$ cat src/rtl/uart_cmd_responder_pkg.sv
// Shared opcodes, response codes and FSM encoding
// for the UART command responder.
package uart_cmd_responder_pkg;

   localparam logic [7:0] OP_WR   = 8'h57;
   localparam logic [7:0] OP_RD   = 8'h52;
   localparam logic [7:0] RSP_ACK = 8'h06;
   localparam logic [7:0] RSP_NAK = 8'h15;

   typedef enum logic [2:0] {
      S_IDLE    = 3'd0,
      S_CAP_OP  = 3'd1,
      S_GET_ARG = 3'd2,
      S_CAP_ARG = 3'd3,
      S_BUS     = 3'd4,
      S_SEND    = 3'd5
   } state_t;

endpackage

$ cat src/rtl/uart_cmd_responder_if.sv
// RX FIFO read side, TX FIFO write side and register
// bus between the responder and its surroundings.
interface uart_cmd_responder_if;

   logic       rx_empty;
   logic       rx_rden;
   logic [7:0] rx_data;
   logic       tx_full;
   logic       tx_wren;
   logic [7:0] tx_data;
   logic       reg_wr;
   logic       reg_rd;
   logic [7:0] reg_addr;
   logic [7:0] reg_wdata;
   logic [7:0] reg_rdata;
   logic       reg_ack;

   modport master (
      input  rx_empty, rx_data, tx_full,
      input  reg_rdata, reg_ack,
      output rx_rden, tx_wren, tx_data,
      output reg_wr, reg_rd, reg_addr, reg_wdata
   );

   modport slave (
      output rx_empty, rx_data, tx_full,
      output reg_rdata, reg_ack,
      input  rx_rden, tx_wren, tx_data,
      input  reg_wr, reg_rd, reg_addr, reg_wdata
   );

endinterface

$ cat src/rtl/uart_cmd_responder.sv
// Byte command responder: pops W/R requests from the RX
// FIFO, runs one register bus cycle, pushes one reply.
module uart_cmd_responder
   import uart_cmd_responder_pkg::*;
#(
   parameter int unsigned TIMEOUT_CYCLES = 1000,
   parameter int          CNT_WIDTH      = 16
) (
   input  logic                 clock,
   input  logic                 reset_n,
   input  logic                 enable,
   uart_cmd_responder_if.master bus,
   output logic                 busy,
   output logic [7:0]           err_count
);

   localparam logic [CNT_WIDTH-1:0] C_TLAST =
      CNT_WIDTH'(TIMEOUT_CYCLES - 1);

   state_t               r_state;
   state_t               w_next;
   logic [CNT_WIDTH-1:0] r_timer;
   logic                 r_is_wr;
   logic                 r_argi;
   logic [7:0]           r_addr;
   logic [7:0]           r_wdata;
   logic [7:0]           r_resp;
   logic [7:0]           r_err;
   logic                 w_rden;
   logic                 w_wren;
   logic                 w_nak;
   logic                 w_tmo;
   logic                 w_op_ok;

   assign w_tmo   = (r_timer == C_TLAST);
   assign w_op_ok = (bus.rx_data == OP_WR) ||
                    (bus.rx_data == OP_RD);

   always_comb begin
      w_next = r_state;
      w_rden = 1'b0;
      w_wren = 1'b0;
      w_nak  = 1'b0;
      unique case (r_state)
         S_IDLE: begin
            if (enable && !bus.rx_empty) begin
               w_rden = 1'b1;
               w_next = S_CAP_OP;
            end
         end
         S_CAP_OP: begin
            if (w_op_ok) begin
               w_next = S_GET_ARG;
            end else begin
               w_nak  = 1'b1;
               w_next = S_SEND;
            end
         end
         S_GET_ARG: begin
            if (!bus.rx_empty) begin
               w_rden = 1'b1;
               w_next = S_CAP_ARG;
            end else if (w_tmo) begin
               w_nak  = 1'b1;
               w_next = S_SEND;
            end
         end
         S_CAP_ARG: begin
            w_next = (r_is_wr && !r_argi) ? S_GET_ARG : S_BUS;
         end
         S_BUS: begin
            if (bus.reg_ack) begin
               w_next = S_SEND;
            end else if (w_tmo) begin
               w_nak  = 1'b1;
               w_next = S_SEND;
            end
         end
         S_SEND: begin
            if (!bus.tx_full) begin
               w_wren = 1'b1;
               w_next = S_IDLE;
            end
         end
         default: w_next = S_IDLE;
      endcase
   end

   always_ff @(posedge clock or negedge reset_n) begin
      if (!reset_n) begin
         r_state <= S_IDLE;
         r_timer <= '0;
         r_is_wr <= 1'b0;
         r_argi  <= 1'b0;
         r_addr  <= 8'h00;
         r_wdata <= 8'h00;
         r_resp  <= 8'h00;
         r_err   <= 8'h00;
      end else begin
         r_state <= w_next;
         // timer restarts on every state change
         if (w_next != r_state) begin
            r_timer <= '0;
         end else if (r_state == S_GET_ARG ||
                      r_state == S_BUS) begin
            r_timer <= r_timer + CNT_WIDTH'(1);
         end
         if (r_state == S_CAP_OP) begin
            r_is_wr <= (bus.rx_data == OP_WR);
            r_argi  <= 1'b0;
         end
         if (r_state == S_CAP_ARG) begin
            if (!r_argi) r_addr <= bus.rx_data;
            else         r_wdata <= bus.rx_data;
            r_argi <= 1'b1;
         end
         if (w_nak) begin
            r_resp <= RSP_NAK;
         end else if (r_state == S_BUS && bus.reg_ack) begin
            r_resp <= r_is_wr ? RSP_ACK : bus.reg_rdata;
         end
         if (w_nak && r_err != 8'hFF) begin
            r_err <= r_err + 8'd1;
         end
      end
   end

   assign bus.rx_rden   = w_rden;
   assign bus.tx_wren   = w_wren;
   assign bus.tx_data   = r_resp;
   assign bus.reg_wr    = (r_state == S_BUS) && r_is_wr;
   assign bus.reg_rd    = (r_state == S_BUS) && !r_is_wr;
   assign bus.reg_addr  = r_addr;
   assign bus.reg_wdata = r_wdata;
   assign busy          = (r_state != S_IDLE);
   assign err_count     = r_err;

endmodule

$ cat src/flat_wrapper.sv
// flat-port wrapper written by rule: the top's interface ports become plain ports
module uart_cmd_responder_flat import uart_cmd_responder_pkg::*;
#(
   parameter int unsigned TIMEOUT_CYCLES = 1000,
   parameter int          CNT_WIDTH      = 16
)
  (clock, reset_n, enable, busy, err_count, bus_rx_empty, bus_rx_data, bus_tx_full, bus_reg_rdata, bus_reg_ack, bus_rx_rden, bus_tx_wren, bus_tx_data, bus_reg_wr, bus_reg_rd, bus_reg_addr, bus_reg_wdata);
  uart_cmd_responder_if bus_i ();
  input  logic clock;
  input  logic reset_n;
  input  logic enable;
  output logic busy;
  output logic [7:0] err_count;
  input wire logic [$bits(bus_i.rx_empty)-1:0] bus_rx_empty;
  input wire logic [$bits(bus_i.rx_data)-1:0] bus_rx_data;
  input wire logic [$bits(bus_i.tx_full)-1:0] bus_tx_full;
  input wire logic [$bits(bus_i.reg_rdata)-1:0] bus_reg_rdata;
  input wire logic [$bits(bus_i.reg_ack)-1:0] bus_reg_ack;
  output wire logic [$bits(bus_i.rx_rden)-1:0] bus_rx_rden;
  output wire logic [$bits(bus_i.tx_wren)-1:0] bus_tx_wren;
  output wire logic [$bits(bus_i.tx_data)-1:0] bus_tx_data;
  output wire logic [$bits(bus_i.reg_wr)-1:0] bus_reg_wr;
  output wire logic [$bits(bus_i.reg_rd)-1:0] bus_reg_rd;
  output wire logic [$bits(bus_i.reg_addr)-1:0] bus_reg_addr;
  output wire logic [$bits(bus_i.reg_wdata)-1:0] bus_reg_wdata;
  assign bus_i.rx_empty = bus_rx_empty;
  assign bus_i.rx_data = bus_rx_data;
  assign bus_i.tx_full = bus_tx_full;
  assign bus_i.reg_rdata = bus_reg_rdata;
  assign bus_i.reg_ack = bus_reg_ack;
  assign bus_rx_rden = bus_i.rx_rden;
  assign bus_tx_wren = bus_i.tx_wren;
  assign bus_tx_data = bus_i.tx_data;
  assign bus_reg_wr = bus_i.reg_wr;
  assign bus_reg_rd = bus_i.reg_rd;
  assign bus_reg_addr = bus_i.reg_addr;
  assign bus_reg_wdata = bus_i.reg_wdata;
  uart_cmd_responder #(.TIMEOUT_CYCLES(TIMEOUT_CYCLES), .CNT_WIDTH(CNT_WIDTH)) u_core (.clock(clock), .reset_n(reset_n), .enable(enable), .bus(bus_i), .busy(busy), .err_count(err_count));
endmodule
$ cat config.mk
export PLATFORM = ihp-sg13g2
export DESIGN_NAME = uart_cmd_responder_flat
export DESIGN_NICKNAME = d
export VERILOG_FILES = /design/src/rtl/uart_cmd_responder_pkg.sv /design/src/rtl/uart_cmd_responder_if.sv /design/src/rtl/uart_cmd_responder.sv /design/src/flat_wrapper.sv
export SDC_FILE = /design/constraint.sdc
export NUM_CORES = 1
export LEC_CHECK = 0
export BUFFER_PORTS_ARGS = -buffer_cell sg13g2_buf_2
export CAP_MARGIN = 20
export CORE_MARGIN = 20
export CORE_UTILIZATION = 50
export DETAILED_ROUTE_END_ITERATION = 8
export GPL_TIMING_DRIVEN = 0
export PLACE_DENSITY = 0.84
export SKIP_LAST_GASP = 1
export SLEW_MARGIN = 40
export SYNTH_ARGS = -nofsm -noshare
export SYNTH_HDL_FRONTEND = slang
export SYNTH_SLANG_ARGS = --single-unit
$ cat constraint.sdc
create_clock -name clock -period 1.2 [get_ports clock]
set_input_delay 0.12 -clock clock [delete_from_list [all_inputs] [get_ports clock]]
set_output_delay 0.12 -clock clock [all_outputs]
set_load 0.02 [all_outputs]
==> results of run 1 <==
-- worst max-delay path: stages (launching register included) --
cell	delay, ns
dfrbpq_2	0.20
nor4_2	0.18
nand3_1	0.16
buf_2	0.13
nor4_2	0.16
buf_4	0.16
o21ai_1	0.08
mux2_1	0.15
-- metal layers --
| layer | up-vias | GRT usage | wire, um |
|---|---|---|---|
| Metal5 | - | 0 | 5 |
| Metal2 | 1153 | 0.190 | 6100 |
| Metal3 | 81 | 0.102 | 4350 |
| Metal4 | 2 | 0 | 390 |
| Metal1 | 1184 | - | - |
-- final cells by class --
class                   count  area share
flip-flops and latches     53       0.417
multi-input cells         186       0.365
repair buffers            104       0.162
clock buffers              13      0.0254
plain buffers               7      0.0199
inverters                   9     0.00780
clock inverters             3     0.00260
-- cells in the mapped netlist (2+ instances only) --
| library cell | n | area, um^2 |
|---|---|---|
| and3_1 | 6 | 76.2 |
| buf_4 | 2 | 29.0 |
| nor3_1 | 26 | 236 |
| nand2b_1 | 2 | 18.1 |
| dfrbpq_1 | 53 | 2600 |
| nor4_1 | 4 | 43.5 |
| nand2_1 | 17 | 123 |
| a21oi_1 | 7 | 63.5 |
| xnor2_1 | 13 | 189 |
| buf_1 | 5 | 36.3 |
| and2_1 | 9 | 81.6 |
| nor2b_1 | 5 | 45.4 |
| nor2_1 | 14 | 102 |
| mux2_1 | 21 | 381 |
| nand4_1 | 11 | 120 |
| inv_1 | 9 | 49.0 |
| and4_1 | 2 | 29.0 |
| buf_8 | 2 | 47.2 |
| xor2_1 | 9 | 131 |
| o21ai_1 | 19 | 172 |
| nor4_2 | 2 | 43.5 |
| a22oi_1 | 2 | 21.7 |
| nand3_1 | 10 | 90.7 |
-- timing repair --
item                                    CTS  global route
pin swaps                                13            21
cloned                                    0             0
endpoints found under the setup margin   51            43
setup buffers                            16            16
resized for setup                        45            32
-- placed cells by master, fill, tap and decap left out, drive strengths merged, types with 2 or more instances in the layout --
cell / Yosys / final
a21oi: 7 / 7
a22oi: 2 / 2
and2: 9 / 9
and3: 6 / 6
and4: 2 / 2
buf: 10 / 124
dfrbpq: 53 / 53
inv: 9 / 12
mux2: 21 / 21
nand2: 17 / 17
nand2b: 2 / 2
nand3: 10 / 10
nand4: 11 / 11
nor2: 15 / 15
nor2b: 5 / 5
nor3: 26 / 26
nor4: 6 / 6
o21ai: 19 / 19
or4: 2 / 2
xnor2: 13 / 13
xor2: 9 / 9
-- path summary, 6_finish.rpt --
kind | end | start | slack (ns) | cells after the start
min reg2reg | u_core.err_count[2]$_DFFE_PN0P_ | u_core.err_count[2]$_DFFE_PN0P_ | 0.31 | 1
max in group asynchronous | u_core.bus.reg_addr[5]$_DFFE_PN0P_ | reset_n | 0.14 | 5
min in group asynchronous | u_core.err_count[3]$_DFFE_PN0P_ | reset_n | 0.23 | 2
min | u_core.bus.tx_data[7]$_DFFE_PN0P_ | bus_reg_rdata[7] | 0.08 | 3
max reg2reg | u_core.err_count[5]$_DFFE_PN0P_ | u_core.r_timer[10]$_DFFE_PN0P_ | -0.14 | 7
max | u_core.err_count[5]$_DFFE_PN0P_ | u_core.r_timer[10]$_DFFE_PN0P_ | -0.14 | 7
-- kinds of logic (layout without fill, tap and decap cells) --
group                     count (synthesis)  after routing  synth area share
AOI/OAI and AO/OA                        30             30            0.0590
xor gates and xnor gates                 22             22            0.0662
buffers and inverters                    19            136            0.0353
DFF                                      53             53             0.538
muxes                                    21             21            0.0789
and+or+nand+nor                         113            113             0.223
-- sequential cells by signal, indices dropped and copies added, names as in the netlist --
| register | cells |
|---|---|
| u_core.r_timer | 16 |
| u_core.r_state | 3 |
| u_core.bus.tx_data | 8 |
| u_core.err_count | 8 |
| u_core.bus.reg_addr | 8 |
| u_core.r_is_wr | 1 |
| u_core.bus.reg_wdata | 8 |
| u_core.r_argi | 1 |
-- power by group --
part	internal, W	total (W)	switching [W]
Clock	0.000322	0.000706	0.000384
Sequential	0.00274	0.00288	0.000145
Combinational	0.000955	0.00202	0.00107
Total	0.00402	0.00561	0.00160
-- stage by stage --
stage,hold slack (ns),setup TNS (ns),util,setup slack [ns]
2_1_floorplan,0.217,-0.0146,-,-0.0146
3_3_place_gp,0.278,-4.70,0.580,-0.237
3_5_place_dp,0.284,-12.43,0.593,-0.514
4_1_cts,0.0512,-1.55,0.654,-0.0935
5_1_grt,0.0571,-5.26,0.678,-0.203
6_report,0.0755,-2.82,0.678,-0.136
==> results.md, run 1 <==
- Status: complete, but fails checks
- Failing checks: negative setup slack
- Antenna cell count: 0
- Crit Path Category: register to register
- Worst slew pin tran: ~0.31 ns
- Core Rows: 25
- Setup crit end kind: register
- CP Launch Type: register
- Tightest Hold Check Type: input pin to register
- Number of DRC violations after detailed-routing iteration 0: slightly above 200
- Grt ovf: 0
- Die height: 138 um
- DRC: 0
- Register area share after synthesis: 0.538
- Worst Skew: between 0.004 and 0.005 ns
- Die W: ~140 um
- CTS max path bufs: 2
- Final Setup Violations: 39
- Largest net degree at the start of global routing: 9
- Port bufs: 58
- Clk pin slew, worst setup/hold paths: roughly 0.050 ns
- Leakage Power: approximately 230 nW
- Core area: approximately 0.0093 mm^2
- Max cap viols: 0
- Pre-antenna DRT Iters: 4
- Cell variety after synth: 31
- Reg area: 0.00262 mm^2
- Initial core utilization: 0.522
- Placed Cells: about 330
- Final WL: 10800 um
- Maximum fanout along the worst path: 8
- GRT Overall Usage: 0.0701
- Setup ws final: -0.136 ns
- Peak VDD IR: about 15 mV
- Num tapcells: 0
- Synth Instances: approximately 260
- Fin cells: ~380
- CTS hold repair buffers: 0
- Vias/cell: 6.45
- Ports: 59
- Slew HR: 0.875
- Crit path DAT: between 1 and 1.5 ns
- Initial antenna violation count: 0
- NumNets Final: 392
- Routed vias: about 2400
- Fin area: approximately 0.0063 mm^2
- Clock Latency Late Sink: 0.23 ns
- Post-synth top flop: dfrbpq_1
- Final ANT Viol Nets: 0
- Mapped cell area: between 0.004 and 0.005 mm^2
- Die footprint: around 0.019 mm^2
- Area of the multi-input gates: around 0.0023 mm^2
- Highest clock rate: roughly 0.75 GHz
- Syn_area_per_cell: ~19 um^2
- Overall power: ~0.0056 W
- Max-fanout violation count: 0
- Tcrit/Tclk final: 1.11
- CTS root buf: buf_4
- Num CTS Buffers: 9
- Pwr/cell area: approximately 890 mW/mm^2
- Final hold vios: 0
- Syn_nets: 280
- Routed wire length per instance: a little under 30 um
- Fin. max-slew vios: 0
- Yosys reg bits: 53
- Vias in the first global route: roughly 2200
- RSZ-0062 raised after global routing: true
- Post-DP Area: 0.00549 mm^2
- DP Wirelength: slightly above 7000 um
- First-pass GRT wire length: around 15000 um
- Gp weighted congestion: around 0.54
- Period minus WS final: around 1.3 ns
- Req. time, crit path: 1.31 ns
- H-tree Lvls: 3
- Share of layout cells above drive strength 1: 0.381
- Layout Area Growth over Synthesis: 30.1%
- CTS sink count: 53
- Synth warn: 1
- Fillers: roughly 420
- CTS tree: built
No activity file was read; power rests on OpenSTA's default activity.
==> inputs of run 2 (changes only) <==
--- a/config.mk
+++ b/config.mk
@@ -6,12 +6,13 @@
 export NUM_CORES = 1
 export LEC_CHECK = 0
 export BUFFER_PORTS_ARGS = -buffer_cell sg13g2_buf_2
-export CAP_MARGIN = 20
 export CORE_MARGIN = 20
 export CORE_UTILIZATION = 50
 export DETAILED_ROUTE_END_ITERATION = 8
 export GPL_TIMING_DRIVEN = 0
+export MAX_ROUTING_LAYER = Metal4
 export PLACE_DENSITY = 0.84
+export SETUP_SLACK_MARGIN = 0.4
 export SKIP_LAST_GASP = 1
 export SLEW_MARGIN = 40
 export SYNTH_ARGS = -nofsm -noshare
==> results.md, run 2 (same netlist as run 1, synthesis figures left out) <==
- Status: complete, but fails checks
- Failing checks: negative setup slack
- Commonest non-fill, non-tap cells in the layout: buf_2, buf_1, dfrbpq_1
- Grt ovf: 0 (unchanged)
- Most common cell after layout, fill and taps aside: buf_2
- Largest Register: u_core.r_timer
- Initial core utilization: 0.522 (unchanged)
- Final WL: 12500 um (+15%)
- Maximum fanout along the worst path: 6 (-2)
- Post-DP Area: 0.00568 mm^2 (+3.5%)
- Worst slew pin tran: 0.329 ns (+0.0154 ns)
- Max-fanout violation count: 0 (unchanged)
- Worst Skew: 0.00574 ns (+0.000988 ns)
- Area of the multi-input gates: 0.00232 mm^2 (+1.0%)
- Peak VDD IR: 8.80 mV (-42%)
- Clock Latency Late Sink: 0.24 ns (about the same)
- RSZ-0062 raised after global routing: true
- Fin cells: 411 (+9.6%)
- Crit path DAT: 1.70 ns (+0.25 ns)
- Setup crit end kind: register
- Largest net degree at the start of global routing: 9 (unchanged)
- Crit Path Category: register to register
- Gp weighted congestion: 0.635 (+18%)
- NumNets Final: 428 (+9.2%)
- Fin area: 0.00685 mm^2 (+9.2%)
- Period minus WS final: 1.58 ns (+0.243 ns)
- Antenna cell count: 0 (unchanged)
- Initial antenna violation count: 0 (unchanged)
- Core area: 0.00925 mm^2 (unchanged)
- Tcrit/Tclk final: 1.32 (+0.202)
- Slowest stage delay, CP: 0.20 ns (about the same)
- Die W: 138 um (unchanged)
- Reg area: 0.00262 mm^2 (about the same)
- Final hold slack: 0.0761 ns (+0.000632 ns)
- Slew HR: 0.869 (-0.00613)
- DP Wirelength: 7450 um (+3.1%)
- Cell Chain, Critical Path: buf_8 -> buf_16 -> buf_8 -> nor2b_2 -> a221oi_1 -> buf_1 -> buf_1 -> buf_1 -> buf_1 -> buf_1 -> buf_2 -> buf_1 -> buf_1 -> buf_1 -> buf_1 -> o21ai_1
- Final hold vios: 0 (unchanged)
- Fillers: 375 (-10%)
- First-pass GRT wire length: 17100 um (+12%)
- Leakage Power: 209 nW (-9.9%)
- Routed vias: 2719 (+12%)
- Pre-antenna DRT Iters: 5 (+1)
- Core Rows: 25 (unchanged)
- Share of layout cells above drive strength 1: 0.389 (+0.00796)
- Num tapcells: 0 (unchanged)
- Vias/cell: 6.62 (+2.5%)
- Final ANT Viol Nets: 0 (unchanged)
- Setup ws final: -0.379 ns (-0.243 ns)
- GRT Overall Usage: 0.111 (+0.0410)
- Routed wire length per instance: 30.4 um (+5.3%)
- Slowest stage cell, crit path: dfrbpq_2
- Vias in the first global route: 2492 (+11%)
- Final Util: 0.741 (+0.0622)
- Fin. max-slew vios: 0 (unchanged)
- Layout Area Growth over Synthesis: 42.0%
- Max cap viols: 0 (unchanged)
- Number of DRC violations after detailed-routing iteration 0: 236 (+16%)
- Final Setup Violations: 48 (+23%)
- Req. time, crit path: 1.32 ns (about the same)
- Clk pin slew, worst setup/hold paths: 0.05 ns (about the same)
- Pwr/cell area: 946 mW/mm^2 (+5.8%)
- CTS sink count: 53 (unchanged)
- Placement Setup Slack: -0.574 ns (-0.0607 ns)
- Die height: 138 um (unchanged)
- Num CTS Buffers: 9 (unchanged)
- CP Launch Type: register
- CP dominant cell by count: buf_1
- Number of flip-flops under the largest register name: 16 (unchanged)
- Tightest Hold Check Type: input pin to register
- H-tree Lvls: 3 (unchanged)
- Die footprint: 0.0191 mm^2 (unchanged)
- Ports: 59 (unchanged)
- DRC: 0 (unchanged)
- CTS max path bufs: 2 (unchanged)
- Placed Cells: 332 (unchanged)
- Highest clock rate: 0.634 GHz (-15%)
- CTS tree: built
- Port bufs: 58 (unchanged)
- CTS root buf: buf_4
- CTS hold repair buffers: 0 (unchanged)
run 2: cell types whose count changed in the layout (fill, tap and decap cells not counted), moves of 2 or more:
cell     delta
buf_1      +21
buf_8      +12
buf_4       +3
buf_16      +2
buf_2       -2
nor2b_1     -2
nor2b_2     +2
nor3_1      -2
nor3_2      +2
run 2: through the flow:
| step | TNS [ns] | total power, W |
|---|---|---|
| final | -7.36 | 0.00648 |
| after global routing | -10.78 | 0.00669 |
| after CTS | -3.12 | 0.00595 |
| after detailed placement | -10.75 | 0.00450 |
| after global placement | -5.51 | 0.00439 |
| after floorplan | -0.0327 | 0.00397 |
run 2: cell type report:
cell class              instances  share of cell area
flip-flops and latches         53               0.382
multi-input cells             186               0.338
repair buffers                137               0.214
plain buffers                  10              0.0328
clock buffers                  13              0.0233
inverters                       9             0.00741
clock inverters                 3             0.00238
run 2: power breakdown:
group / internal (W) / total [W] / switching [W]
sequential: 0.00274 / 0.00287 / 0.000137
combinational: 0.00157 / 0.00289 / 0.00132
clock: 0.000322 / 0.000723 / 0.000401
total: 0.00463 / 0.00648 / 0.00185
run 2: repair_timing:
item	in CTS	in global routing
endpoints found under the hold margin	0	0
pin swaps	23	15
resized for setup	61	27
endpoints found under the setup margin	66	58
setup buffers	50	13
run 2: path summary, 6_finish.rpt:
| kind | startpoint | end | slack (ns) | depth (start not counted) |
|---|---|---|---|---|
| worst max-delay path | u_core.r_state[2]$_DFF_PN0_ | u_core.r_state[0]$_DFF_PN0_ | -0.38 | 16 |
| worst min-delay path | bus_reg_rdata[7] | u_core.bus.tx_data[7]$_DFFE_PN0P_ | 0.08 | 3 |
| min in group asynchronous | reset_n | u_core.err_count[3]$_DFFE_PN0P_ | 0.22 | 2 |
| worst min register to register | u_core.bus.tx_data[7]$_DFFE_PN0P_ | u_core.bus.tx_data[7]$_DFFE_PN0P_ | 0.31 | 2 |
| worst max register to register | u_core.r_state[2]$_DFF_PN0_ | u_core.r_state[0]$_DFF_PN0_ | -0.38 | 16 |
| max in group asynchronous | reset_n | u_core.bus.tx_data[5]$_DFFE_PN0P_ | 0.41 | 4 |
run 2: metal layers:
metal   vias to the layer above  wire length [um]  global-route usage
Metal3                      184              4780               0.110
Metal5                        -                 0                   -
Metal4                        0              1270             0.00582
Metal1                     1259                 -                   -
Metal2                     1276              6460               0.218
run 2: worst max-delay path: cells and delay by family (launching register included):
kind / cells / cell delay, ns
buffers and inverters: 13 / 0.94
AOI/OAI and AO/OA: 2 / 0.24
DFF: 1 / 0.20
and+or+nand+nor: 1 / 0.09
==> inputs of run 3 (changes only) <==
--- a/config.mk
+++ b/config.mk
@@ -6,7 +6,7 @@
 export NUM_CORES = 1
 export LEC_CHECK = 0
 export BUFFER_PORTS_ARGS = -buffer_cell sg13g2_buf_2
-export CORE_MARGIN = 20
+export CORE_MARGIN = 24
 export CORE_UTILIZATION = 50
 export DETAILED_ROUTE_END_ITERATION = 8
 export GPL_TIMING_DRIVEN = 0
==> results.md, run 3 (same netlist as run 1, synthesis figures left out) <==
- Vias in the first global route: 2371 (-4.9%)
- Core area: 0.00925 mm^2 (unchanged)
- Crit Path Category: register to register
- CP dominant cell by count: buf_8
- Grt ovf: 0 (unchanged)
- Fin. max-slew vios: 0 (unchanged)
- Final ANT Viol Nets: 0 (unchanged)
- Reg2Reg Setup Slack: -0.30 ns (+0.08 ns)
- Worst path bufs/invs: 6 (-7)
- Share of layout cells above drive strength 1: 0.360 (-0.0291)
- Worst Skew: 0.00867 ns (+0.00293 ns)
- Tcrit/Tclk final: 1.25 (-0.0642)
- Clock Latency Late Sink: 0.23 ns (about the same)
- DRC: 0 (unchanged)
- Pre-antenna DRT Iters: 4 (-1)
- Final WL: 11400 um (-8.6%)
- Core Rows: 25 (unchanged)
- Setup TNS: -6.81 ns (+0.548 ns)
- Final hold slack: 0.0827 ns (+0.00655 ns)
- Pwr/cell area: 890 mW/mm^2 (-5.9%)
- Setup crit end kind: register
- Setup ws final: -0.301 ns (+0.0770 ns)
- Vias/cell: 6.31 (-4.6%)
- Routed vias: 2506 (-7.8%)
- DP Wirelength: 7700 um (+3.3%)
- Worst slew pin tran: 0.281 ns (-0.0483 ns)
- CTS tree: built
- Maximum fanout along the worst path: 7 (+1)
- Max-fanout violation count: 0 (unchanged)
- Final hold vios: 0 (unchanged)
- Gp weighted congestion: 0.673 (+5.9%)
- CTS max path bufs: 2 (unchanged)
- Die W: 146 um (+5.8%)
- Largest Register: u_core.r_timer
- H-tree Lvls: 3 (unchanged)
- CTS root buf: buf_4
- Fillers: 403 (+7.5%)
- Slew HR: 0.888 (+0.0193)
- Hold Path Sink: u_core.bus.tx_data[5]$_DFFE_PN0P_
- Number of flip-flops under the largest register name: 16 (unchanged)
- Leakage Power: 217 nW (+3.8%)
- Cell Chain, Critical Path: buf_8 -> buf_16 -> buf_1 -> xor2_1 -> nand4_1 -> o21ai_1 -> mux2_1 -> buf_8 -> buf_1 -> buf_8 -> nor3_2
- Routed wire length per instance: 28.8 um (-5.3%)
- Initial core utilization: 0.522 (unchanged)
- Final Setup Violations: 32 (-33%)
- Period minus WS final: 1.50 ns (-0.0770 ns)
- RSZ-0062 raised after global routing: true
- Die footprint: 0.0214 mm^2 (+12%)
- Clk pin slew, worst setup/hold paths: 0.05 ns (about the same)
- Max cap viols: 0 (unchanged)
- Number of DRC violations after detailed-routing iteration 0: 188 (-20%)
- R2R depth: 11 (-5)
- Port bufs: 58 (unchanged)
- GRT Overall Usage: 0.0939 (-0.0172)
- Req. time, crit path: 1.31 ns (about the same)
- Highest clock rate: 0.666 GHz (+5.1%)
- Ports: 59 (unchanged)
- First-pass GRT wire length: 16400 um (-4.0%)
- Slowest stage cell, crit path: nand4_1
- Antenna cell count: 0 (unchanged)
- Slowest stage delay, CP: 0.22 ns (+0.02 ns)
- Status: complete, but fails checks
- Worst r2r src: u_core.r_state[2]$_DFF_PN0_
- Hold Crit Depth: 3 (unchanged)
- Most common cell after layout, fill and taps aside: buf_2
- Critical path's top delay family: buffers and inverters
- CTS sink count: 53 (unchanged)
- Die height: 146 um (+5.8%)
- Peak VDD IR: 7.66 mV (-13%)
- Layout Area Growth over Synthesis: 36.6%
- CP Launch Type: register
- Initial antenna violation count: 0 (unchanged)
- Largest net degree at the start of global routing: 9 (unchanged)
- Tightest Hold Check Type: input pin to register
- Commonest non-fill, non-tap cells in the layout: buf_2, buf_1, dfrbpq_1
- Min-delay src: bus_reg_rdata[5]
- CTS hold repair buffers: 0 (unchanged)
- Reg2Reg Capture Point: u_core.r_timer[2]$_DFFE_PN0P_
- NumNets Final: 414 (-3.3%)
- Num tapcells: 0 (unchanged)
- Failing checks: negative setup slack
- Num CTS Buffers: 9 (unchanged)
- Crit path DAT: 1.61 ns (-0.09 ns)
==> run 3: worst max path at each step <==
| stage | depth (start not counted) | slack, ns | end | start |
|---|---|---|---|---|
| floorplan | 5 | -0.01 | u_core.err_count[6]$_DFFE_PN0P_ | u_core.r_timer[10]$_DFFE_PN0P_ |
| global placement | 8 | -0.28 | u_core.r_timer[10]$_DFFE_PN0P_ | bus_rx_data[6] |
| detailed placement | 10 | -0.57 | u_core.r_timer[10]$_DFFE_PN0P_ | u_core.r_state[2]$_DFF_PN0_ |
| CTS | 10 | -0.17 | u_core.r_timer[10]$_DFFE_PN0P_ | u_core.r_state[2]$_DFF_PN0_ |
| global route | 11 | -0.33 | u_core.r_timer[0]$_DFFE_PN0P_ | u_core.r_state[2]$_DFF_PN0_ |
| finish | 11 | -0.30 | u_core.r_timer[2]$_DFFE_PN0P_ | u_core.r_state[2]$_DFF_PN0_ |
==> run 3: metal layers <==
metal   track usage  vias up  routed length (um)
Metal1            -     1232                   -
Metal2        0.180     1181                6310
Metal3       0.0975       93                4520
Metal4      0.00256        0                 616
Metal5            -        -                   0
==> run 3: metrics by stage <==
step                worst slack, ns  instance area (um^2)  std cells  total power [W]   util
finish                       -0.301                  6590        397          0.00587  0.713
global route                 -0.335                  6590        397          0.00612  0.713
CTS                          -0.167                  6360        377          0.00572  0.687
detailed placement           -0.574                  5690        333          0.00449  0.615
global placement             -0.284                  5560        316          0.00440  0.601
floorplan                   -0.0116                  5040        258          0.00397      -
==> run 3: layout make-up <==
cell class	count	area, um^2	share of cell area
multi-input combinational	186	2280	0.346
clock buffer	13	160	0.0242
sequential	53	2610	0.396
timing repair buffer	123	1260	0.191
buffer	10	214	0.0325
clock inverter	3	16.3	0.00248
inverter	9	50.8	0.00771
==> run 3: worst register-to-register path, stage by stage (launching register included) <==
cell and delay (ns):
dfrbpq_2 0.20, buf_8 0.08, buf_16 0.07, buf_1 0.08, xor2_1 0.13, nand4_1 0.22
o21ai_1 0.15, mux2_1 0.16, buf_8 0.09, buf_1 0.09, buf_8 0.09, nor3_2 0.03
==> run 3: repair_timing <==
action | 4_1_cts | 5_1_grt
hold endpoints to repair | 0 | 0
endpoints found under the setup margin | 58 | 66
cloned | 0 | 0
pin swaps | 16 | 16
setup buffers | 28 | 20
gates resized for setup | 47 | 15
==> run 3: power by group <==
group | total (W) | internal (W) | switching, W
Clock | 0.000718 | 0.000322 | 0.000395
Sequential | 0.00286 | 0.00273 | 0.000125
Combinational | 0.00229 | 0.00118 | 0.00112
Total | 0.00587 | 0.00423 | 0.00164
